==> src/rtl/mem_port_initiator_if.sv <==
// Request/memory/response signal bundle for one memory port initiator.
// The slave modport is the initiator's view; master is the requester/memory side.
interface mem_port_initiator_if #(
  parameter int DATA_W = 12,
  parameter int ADDR_W = 8
);
  logic              i_req_valid;
  logic              o_req_ready;
  logic              i_req_we;
  logic [ADDR_W-1:0] i_req_addr;
  logic [DATA_W-1:0] i_req_wdata;
  logic              o_en;
  logic              o_we;
  logic [ADDR_W-1:0] o_addr;
  logic [DATA_W-1:0] o_wdata;
  logic [DATA_W-1:0] i_mem_dout;
  logic              o_rsp_valid;
  logic              i_rsp_ready;
  logic [DATA_W-1:0] o_rsp_rdata;
  logic              o_busy;

  modport slave (
    input  i_req_valid, i_req_we, i_req_addr, i_req_wdata, i_mem_dout, i_rsp_ready,
    output o_req_ready, o_en, o_we, o_addr, o_wdata, o_rsp_valid, o_rsp_rdata, o_busy
  );

  modport master (
    output i_req_valid, i_req_we, i_req_addr, i_req_wdata, i_mem_dout, i_rsp_ready,
    input  o_req_ready, o_en, o_we, o_addr, o_wdata, o_rsp_valid, o_rsp_rdata, o_busy
  );
endinterface

==> src/rtl/mem_port_initiator.sv <==
// Request-side initiator for one memory port: registers requests onto the
// port, tracks reads through the fixed read latency and returns the data in
// order through a first-word-fall-through response FIFO. Read acceptance is
// credit limited so a returning word always has a FIFO slot waiting.
module mem_port_initiator #(
  parameter int DATA_W     = 12,
  parameter int ADDR_W     = 8,
  parameter int RD_LATENCY = 1,
  parameter int RSP_DEPTH  = 4
) (
  input logic                 clka,
  input logic                 i_rst,
  mem_port_initiator_if.slave port_if
);
  localparam int CNT_W = $clog2(RSP_DEPTH + 1);
  localparam int PTR_W = $clog2(RSP_DEPTH);
  localparam logic [CNT_W-1:0] DEPTH_C = CNT_W'(RSP_DEPTH);

  logic              en_q, en_d;
  logic              we_q, we_d;
  logic [ADDR_W-1:0] addr_q, addr_d;
  logic [DATA_W-1:0] wdata_q, wdata_d;
  logic [RD_LATENCY-1:0] vld_q, vld_d;
  logic [CNT_W-1:0]  inflight_q, inflight_d;
  logic [CNT_W-1:0]  count_q, count_d;
  logic [PTR_W-1:0]  wr_ptr_q, wr_ptr_d;
  logic [PTR_W-1:0]  rd_ptr_q, rd_ptr_d;
  logic [DATA_W-1:0] fifo_q [RSP_DEPTH];

  logic [CNT_W-1:0]  credits_s;
  logic              req_ready_s;
  logic              accept_s;
  logic              rd_accept_s;
  logic              push_s;
  logic              pop_s;
  logic              rsp_valid_s;

  // Credit check, handshakes and next-state for issue, latency and FIFO state.
  always_comb begin
    credits_s   = DEPTH_C - count_q - inflight_q;
    // A write never lands in the FIFO, so it is accepted without a credit.
    req_ready_s = ~i_rst & (port_if.i_req_we | (credits_s != {CNT_W{1'b0}}));
    accept_s    = port_if.i_req_valid & req_ready_s;
    rd_accept_s = accept_s & ~port_if.i_req_we;
    push_s      = vld_q[RD_LATENCY-1];
    pop_s       = port_if.i_rsp_ready & (count_q != {CNT_W{1'b0}});

    en_d    = accept_s;
    we_d    = accept_s & port_if.i_req_we;
    addr_d  = addr_q;
    wdata_d = wdata_q;
    if (accept_s) begin
      addr_d  = port_if.i_req_addr;
      wdata_d = port_if.i_req_wdata;
    end else begin
      addr_d  = addr_q;
      wdata_d = wdata_q;
    end

    // Stage 0 marks the issue cycle of a read; the last stage lines up with dout.
    vld_d    = {RD_LATENCY{1'b0}};
    vld_d[0] = en_q & ~we_q;
    for (int i = 1; i < RD_LATENCY; i++) begin
      vld_d[i] = vld_q[i-1];
    end

    inflight_d = inflight_q + CNT_W'(rd_accept_s) - CNT_W'(push_s);
    count_d    = count_q + CNT_W'(push_s) - CNT_W'(pop_s);
    wr_ptr_d   = wr_ptr_q + PTR_W'(push_s);
    rd_ptr_d   = rd_ptr_q + PTR_W'(pop_s);
  end

  // Control and issue registers with synchronous reset.
  always_ff @(posedge clka) begin
    if (i_rst) begin
      en_q       <= 1'b0;
      we_q       <= 1'b0;
      addr_q     <= {ADDR_W{1'b0}};
      wdata_q    <= {DATA_W{1'b0}};
      vld_q      <= {RD_LATENCY{1'b0}};
      inflight_q <= {CNT_W{1'b0}};
      count_q    <= {CNT_W{1'b0}};
      wr_ptr_q   <= {PTR_W{1'b0}};
      rd_ptr_q   <= {PTR_W{1'b0}};
    end else begin
      en_q       <= en_d;
      we_q       <= we_d;
      addr_q     <= addr_d;
      wdata_q    <= wdata_d;
      vld_q      <= vld_d;
      inflight_q <= inflight_d;
      count_q    <= count_d;
      wr_ptr_q   <= wr_ptr_d;
      rd_ptr_q   <= rd_ptr_d;
    end
  end

  // Response storage; contents are only meaningful between the pointers.
  always_ff @(posedge clka) begin
    if (push_s && !i_rst) begin
      fifo_q[wr_ptr_q] <= port_if.i_mem_dout;
    end
  end

  assign rsp_valid_s         = (count_q != {CNT_W{1'b0}});
  assign port_if.o_req_ready = req_ready_s;
  assign port_if.o_en        = en_q;
  assign port_if.o_we        = we_q;
  assign port_if.o_addr      = addr_q;
  assign port_if.o_wdata     = wdata_q;
  assign port_if.o_rsp_valid = rsp_valid_s;
  assign port_if.o_rsp_rdata = rsp_valid_s ? fifo_q[rd_ptr_q] : {DATA_W{1'b0}};
  assign port_if.o_busy      = (inflight_q != {CNT_W{1'b0}}) | rsp_valid_s;
endmodule

==> src/flat_wrapper.sv <==
// flat-port wrapper written by rule: the top's interface ports become plain ports
module mem_port_initiator_flat 
#(
  parameter int DATA_W     = 12,
  parameter int ADDR_W     = 8,
  parameter int RD_LATENCY = 1,
  parameter int RSP_DEPTH  = 4
)
  (clka, i_rst, port_if_i_req_valid, port_if_i_req_we, port_if_i_req_addr, port_if_i_req_wdata, port_if_i_mem_dout, port_if_i_rsp_ready, port_if_o_req_ready, port_if_o_en, port_if_o_we, port_if_o_addr, port_if_o_wdata, port_if_o_rsp_valid, port_if_o_rsp_rdata, port_if_o_busy);
  mem_port_initiator_if #(.DATA_W(DATA_W), .ADDR_W(ADDR_W)) port_if_i ();
  input logic clka;
  input logic i_rst;
  input wire logic [$bits(port_if_i.i_req_valid)-1:0] port_if_i_req_valid;
  input wire logic [$bits(port_if_i.i_req_we)-1:0] port_if_i_req_we;
  input wire logic [$bits(port_if_i.i_req_addr)-1:0] port_if_i_req_addr;
  input wire logic [$bits(port_if_i.i_req_wdata)-1:0] port_if_i_req_wdata;
  input wire logic [$bits(port_if_i.i_mem_dout)-1:0] port_if_i_mem_dout;
  input wire logic [$bits(port_if_i.i_rsp_ready)-1:0] port_if_i_rsp_ready;
  output wire logic [$bits(port_if_i.o_req_ready)-1:0] port_if_o_req_ready;
  output wire logic [$bits(port_if_i.o_en)-1:0] port_if_o_en;
  output wire logic [$bits(port_if_i.o_we)-1:0] port_if_o_we;
  output wire logic [$bits(port_if_i.o_addr)-1:0] port_if_o_addr;
  output wire logic [$bits(port_if_i.o_wdata)-1:0] port_if_o_wdata;
  output wire logic [$bits(port_if_i.o_rsp_valid)-1:0] port_if_o_rsp_valid;
  output wire logic [$bits(port_if_i.o_rsp_rdata)-1:0] port_if_o_rsp_rdata;
  output wire logic [$bits(port_if_i.o_busy)-1:0] port_if_o_busy;
  assign port_if_i.i_req_valid = port_if_i_req_valid;
  assign port_if_i.i_req_we = port_if_i_req_we;
  assign port_if_i.i_req_addr = port_if_i_req_addr;
  assign port_if_i.i_req_wdata = port_if_i_req_wdata;
  assign port_if_i.i_mem_dout = port_if_i_mem_dout;
  assign port_if_i.i_rsp_ready = port_if_i_rsp_ready;
  assign port_if_o_req_ready = port_if_i.o_req_ready;
  assign port_if_o_en = port_if_i.o_en;
  assign port_if_o_we = port_if_i.o_we;
  assign port_if_o_addr = port_if_i.o_addr;
  assign port_if_o_wdata = port_if_i.o_wdata;
  assign port_if_o_rsp_valid = port_if_i.o_rsp_valid;
  assign port_if_o_rsp_rdata = port_if_i.o_rsp_rdata;
  assign port_if_o_busy = port_if_i.o_busy;
  mem_port_initiator #(.DATA_W(DATA_W), .ADDR_W(ADDR_W), .RD_LATENCY(RD_LATENCY), .RSP_DEPTH(RSP_DEPTH)) u_core (.clka(clka), .i_rst(i_rst), .port_if(port_if_i));
endmodule
==> config.mk <==
export PLATFORM = asap7
export DESIGN_NAME = mem_port_initiator_flat
export DESIGN_NICKNAME = d
export VERILOG_FILES = /design/src/rtl/mem_port_initiator_if.sv /design/src/rtl/mem_port_initiator.sv /design/src/flat_wrapper.sv
export SDC_FILE = /design/constraint.sdc
export NUM_CORES = 1
export LEC_CHECK = 0
export BUFFER_PORTS_ARGS = -buffer_cell BUFx2_ASAP7_75t_R
export CORE_UTILIZATION = 30
export CORNER = TC
export DETAILED_ROUTE_END_ITERATION = 10
export GPL_TIMING_DRIVEN = 0
export PLACE_DENSITY_LB_ADDON = 0.05
export SKIP_LAST_GASP = 1
export SLEW_MARGIN = 20
export SYNTH_ARGS = -nofsm -noshare
export SYNTH_HDL_FRONTEND = slang
export SYNTH_SLANG_ARGS = --single-unit
==> constraint.sdc <==
# times in ps, capacitances in fF
create_clock -name clka -period 440 [get_ports clka]
set_input_delay 44 -clock clka [delete_from_list [all_inputs] [get_ports clka]]
set_output_delay 44 -clock clka [all_outputs]
set_load 1 [all_outputs]
# ---- Yosys cells after proc, flatten, opt, wreduce, memory -nomap -nowiden
# Memories as Yosys holds them, arrays and structs flattened. A register that Yosys moved wholly into a read port is not among the register bits.
# Cells that the tools add are included.
dict set report totals {
  regBits 33
  latch_bits 0
  mem_bits_rw 48
  rom_bits 0
  out_inout_bits 37
  word_cells 38
  mem_count 1
}
dict set report op_classes {
  add_sub_neg 8
  multipliers 0
  div_mod_pow 0
  n_lt_le_gt_ge 0
  eq_ne 0
  shifts 0
  muxes 4
  n_bitwise 11
  n_reduce_logical 5
}
# name words width read_ports rd_ports_with_merged_regs write_ports line_no
set memory_table {}
lappend memory_table {u_core.fifo_q 4 12 1 1 1 mem_port_initiator.sv:28} ;# logic [DATA_W-1:0] fifo_q [RSP_DEPTH];
# cell n
set ops {}
lappend ops {{2-to-1 mux 12 bit} 1}
lappend ops {{nonzero test 3 bit} 3}
lappend ops {{adder 3 x 1 -> 3 bit} 2}
lappend ops {{bitwise AND 1 bit} 6}
lappend ops {{subtractor 3 x 1 -> 3 bit} 2}
lappend ops {{adder 2 x 1 -> 2 bit} 2}
lappend ops {{inverter 1 bit} 3}
lappend ops {{subtractor 3 bit} 1}
lappend ops {{subtractor 3 bit (first input constant)} 1}
lappend ops {{2-to-1 mux 1 bit} 2}
lappend ops {{2-to-1 mux 2 bit} 1}
lappend ops {{OR 1 bit} 2}
lappend ops {{logical AND 1 bit} 1}
lappend ops {{logical NOT 1 bit} 1}

# ---- Logic depth before layout (Yosys ltp)
dict set report logic_depth {
  word_depth 9
  depth_mapped 11
  depth_no_buf 9
}

# ---- Worst setup path before layout
# No wires, ideal clock.
dict set report synth_path {
  kind {flip-flop to flip-flop}
  start {register u_core.count_q[1]}
  end {register u_core.inflight_q[2]}
  setup_ps 17.2
  t_arrival_ps 355.8
  required_time_ps 422.8
  path_slack_ps 67.0
  stages_incl_launch_ff 12
  synth_period_minus_slack_ps 373.0
  path_cell_list {DFFHQNx1 > BUFx6f > XNOR2x1 > OR3x1 > AO221x1 > BUFx6f > AND3x4 > AND3x1 > FAx1 > XNOR2x2 > XNOR2x2 > AND2x2}
}
dict set report synth_between {
  elab_chain_len 9
}
# item line_no
set synth_rtl {}
lappend synth_rtl {{start, declared} mem_port_initiator.sv:25} ;# logic [CNT_W-1:0] count_q, count_d;
lappend synth_rtl {{start signal, assigned} mem_port_initiator.sv:82} ;# count_q <= {CNT_W{1'b0}};
lappend synth_rtl {{start signal, assigned} mem_port_initiator.sv:92} ;# count_q <= count_d;
lappend synth_rtl {{subtractor 3 bit (2 in a row)} mem_port_initiator.sv:40} ;# credits_s = DEPTH_C - count_q - inflight_q;
lappend synth_rtl {{nonzero test 3 bit} mem_port_initiator.sv:42} ;# req_ready_s = ~i_rst & (port_if.i_req_we | (credits_s != {CNT_W{1'b0}}));
lappend synth_rtl {{OR 1 bit} mem_port_initiator.sv:42}
lappend synth_rtl {{bitwise AND 1 bit} mem_port_initiator.sv:42}
lappend synth_rtl {{bitwise AND 1 bit} mem_port_initiator.sv:43} ;# accept_s = port_if.i_req_valid & req_ready_s;
lappend synth_rtl {{bitwise AND 1 bit} mem_port_initiator.sv:44} ;# rd_accept_s = accept_s & ~port_if.i_req_we;
lappend synth_rtl {{adder 3 x 1 -> 3 bit} mem_port_initiator.sv:67} ;# inflight_d = inflight_q + CNT_W'(rd_accept_s) - CNT_W'(push_s);
lappend synth_rtl {{subtractor 3 x 1 -> 3 bit} mem_port_initiator.sv:67}
lappend synth_rtl {{end signal, assigned} mem_port_initiator.sv:81} ;# inflight_q <= {CNT_W{1'b0}};
lappend synth_rtl {{end signal, assigned} mem_port_initiator.sv:91} ;# inflight_q <= inflight_d;
lappend synth_rtl {{end, declared} mem_port_initiator.sv:24} ;# logic [CNT_W-1:0] inflight_q, inflight_d;
# No other way between the ends.
# A chain may end at the register's enable or synchronous reset.

# ---- Final worst setup path
# Ends and elaborated chain as after synthesis.

==> results.py <==
metrics = {
    "setup_path": {
        "critPathMaxStageDelay_ps": 66,
        "required_ps": 496,
        "path_cells": "BUFx6f > XNOR2x1 > OR3x1 > AO221x1 > BUFx6f > AND3x4 > AND3x1 > FAx1 > XNOR2x2 > XNOR2x2 > AND2x2",
        "path_class": "flop to flop",
        "crit_fanout": 7,
        "startpoint": "u_core.count_q[1]$_SDFF_PP0_",
        "cp_top_family": "simple AND/OR/NAND/NOR gates",
        "setup.worst_path.end": "u_core.inflight_q[2]$_SDFF_PP0_",
        "worst-r2r-setup-slack_ps": 56,
        "r2r-end": "u_core.inflight_q[2]$_SDFF_PP0_",
        "critPathLaunchType": "flop",
        "end_kind": "flop",
        "worst-path-stages": 11,
        "path_buf_inv": 2,
        "arrival_ps": 439,
        "crit_path_top_delay_cell": "DFFHQNx1",
        "reg2reg_depth": 11,
        "reg2reg_from": "u_core.count_q[1]$_SDFF_PP0_",
    },
    "yosys": {
        "yosysWarnings": 1,
        "synthFlopType": "DFFHQNx1",
        "synth-seq-cells": 81,
        "synthTopCellsByCount": "DFFHQNx1, AO21x1, INVx1, OA211x2, NOR2x1",
        "syn_inst": 417,
        "synth_top_area_share": 0.438,
        "synthArstFlopShare": 0,
        "yosys.area.top_type": "DFFHQNx1",
        "yosysMostFrequentCell": "DFFHQNx1",
        "syn-cell-area_um2": 53.9,
        "yosysSeqAreaShare": 0.438,
        "ys_types": 25,
        "syn_nets": 456,
        "ys_top_cells_by_area": "DFFHQNx1, AO21x1, OA211x2",
        "avgSynthCellArea_um2": 0.129,
    },
    "die": {
        "fp.dieArea_um2": 237,
        "start_util": 0.305,
        "pin_count": 74,
        "std_cell_rows": 49,
        "core_area_um2": 176,
        "die_y_um": 15.4,
        "die_w_um": 15.4,
    },
    "global_routing": {
        "grt_pass1_wl_mm": 1.94,
        "grt_max_degree": 13,
        "overflow": 0,
        "grt_pass1_vias": 3705,
        "grt.total_usage": 0.0659,
    },
    "pwr": {
        "leakage_nw": 54.7,
        "clkPwrFrac": 0.162,
        "p_total_uw": 837,
        "p_sw_frac": 0.310,
        "pwr-share-seq": 0.408,
        "combinationalPowerShare": 0.430,
        "ir_drop_mv": 2.25,
        "switching_power_uw": 260,
        "p_per_area_nw_per_um2": 13100,
        "p_int_uw": 578,
    },
    "final_layout": {
        "antenna_cells": 0,
        "stdcell_area_um2": 64.2,
        "finalNetCount": 546,
        "fillers": 932,
        "area_growth_pct": 19.0,
        "seq_area_um2": 23.6,
        "multi_input_area_um2": 25.2,
        "final_layout_size_suffix_gt1_frac": 0.422,
    },
    "clock_network": {
        "clk_latency_ps": 64,
        "cts_tree": "built",
        "clkSinkCount": 81,
        "clkTransAtPathRegs_ps": 25,
        "cts_root_buffer": "BUFx4",
        "cts_buffers": 9,
        "clockBufferDepth": 2,
        "h-tree-depth": 3,
    },
    "detailed_routing": {
        "wirelength_m2_um": 596,
        "route.m3.wl_um": 558,
        "wire_per_inst_um": 2.08,
        "num_vias": 3820,
        "vias_per_cell": 6.26,
        "postRouteAntennaNets": 0,
        "drc": 0,
        "routed_wl_mm": 1.27,
        "dr.max_layer_used": "M5",
        "dr.pass1.iters": 4,
        "routed-wl-m4_um": 53,
        "dr.first_iter.drc_count": 64,
    },
    "hold_path": {
        "hold_path_startpoint": "port_if_i_mem_dout[5]",
        "hold_class": "primary input to flop",
    },
    "timing": {
        "fin_setup_tns_ps": 0,
        "min_period_over_period": 0.872,
        "tightestPinTransition_ps": 74.1,
        "finalClockSkew_ps": 3.59,
        "finalHoldViolCount": 0,
        "max_freq_ghz": 2.61,
        "rsz0062_at_grt": "no",
        "hold_slack_ps": 4.41,
        "timing.final.crit_period_ps": 384,
        "slew_headroom": 0.768,
        "final-setup-viol-count": 0,
        "drv_slew": 0,
    },
    "placed_design": {
        "hpwl_um": 875,
        "dpl_cell_area_um2": 62.1,
        "place.gp.congestion": 0.561,
        "portBuffers": 73,
    },
    "job": {
        "drv_cap": 0,
    },
    "status": {
        "status": "finished clean",
    },
}
## through the flow
| step | worst slack, ps | cells | utilization |
|---|---|---|---|
| global placement | 55.9 | 588 | 0.352 |
| global route | 45.1 | 610 | 0.364 |
| CTS | 56.5 | 606 | 0.362 |
| finish | 56.3 | 610 | 0.364 |
| detailed placement | 54.6 | 588 | 0.352 |
| floorplan | 67.0 | 417 | - |
## final cells by class
class | instances | area share
multi-input combinational | 250 | 0.392
sequential | 81 | 0.368
timing repair buffer | 79 | 0.0898
tap | 98 | 0.0445
buffer | 33 | 0.0436
inverter | 53 | 0.0361
clock buffer | 15 | 0.0245
clock inverter | 1 | 0.00114
## power groups by stage
stage	Combinational (mW)	Clock, mW	Sequential [mW]
floorplan	0.284	0	0.348
global placement	0.361	0	0.351
detailed placement	0.362	0	0.352
CTS	0.364	0.140	0.342
global route	0.380	0.146	0.345
finish	0.360	0.136	0.341
## state kept, by name, summed over array words and instances, names as in the netlist
register	count
u_core.count_q	3
u_core.rd_ptr_q	2
u_core.inflight_q	3
u_core.port_if.o_we	1
u_core.push_s	1
u_core.wr_ptr_q	2
u_core.port_if.o_en	1
u_core.fifo_q	48
u_core.port_if.o_wdata	12
u_core.port_if.o_addr	8
## cells in the final DEF (no fill, tap or decap), drive strengths merged, types with 2 or more instances in the layout
cell type / instances
AND2: 8
AND3: 10
AO21: 59
BUF: 127
DFFHQN: 81
FA: 2
INV: 54
NAND2: 39
NAND3: 4
NOR2: 40
OA21: 25
OA211: 44
OR3: 3
XNOR2: 6
XOR2: 4
## worst min path at each step
stage,cells after the start,to
after CTS,2,u_core.fifo_q[1][9]$_DFFE_PP_
after detailed placement,1,u_core.push_s$_SDFF_PP0_
final,2,u_core.fifo_q[1][5]$_DFFE_PP_
after global routing,2,u_core.fifo_q[0][3]$_DFFE_PP_
after floorplan,1,u_core.count_q[1]$_SDFF_PP0_
after global placement,1,u_core.push_s$_SDFF_PP0_
## cells by family (layout without fill, tap and decap cells)
logic type,count (synthesis),in the layout,synth area share
AO/OA/AOI/OAI,131,131,0.246
flip-flops,81,81,0.438
buffers and inverters,86,181,0.0950
AND/OR/NAND/NOR,107,107,0.183
adder cells (fa/ha/maj),2,2,0.00758
XOR/XNOR,10,10,0.0300
## layer usage
| metal | vias up | GRT usage |
|---|---|---|
| M3 | 155 | 0.120 |
| M4 | 61 | 0.0165 |
| M7 | - | 0 |
| M5 | 0 | 0.0291 |
| M2 | 2059 | 0.158 |
| M6 | 0 | 0 |
| M1 | 1545 | - |
## what timing repair did
action,4_1_cts,5_1_grt
setup buffers,0,0
gates resized for setup,0,0
hold endpoints to repair,3,6
hold buffers,2,4
No activity file was read; power rests on OpenSTA's default activity.
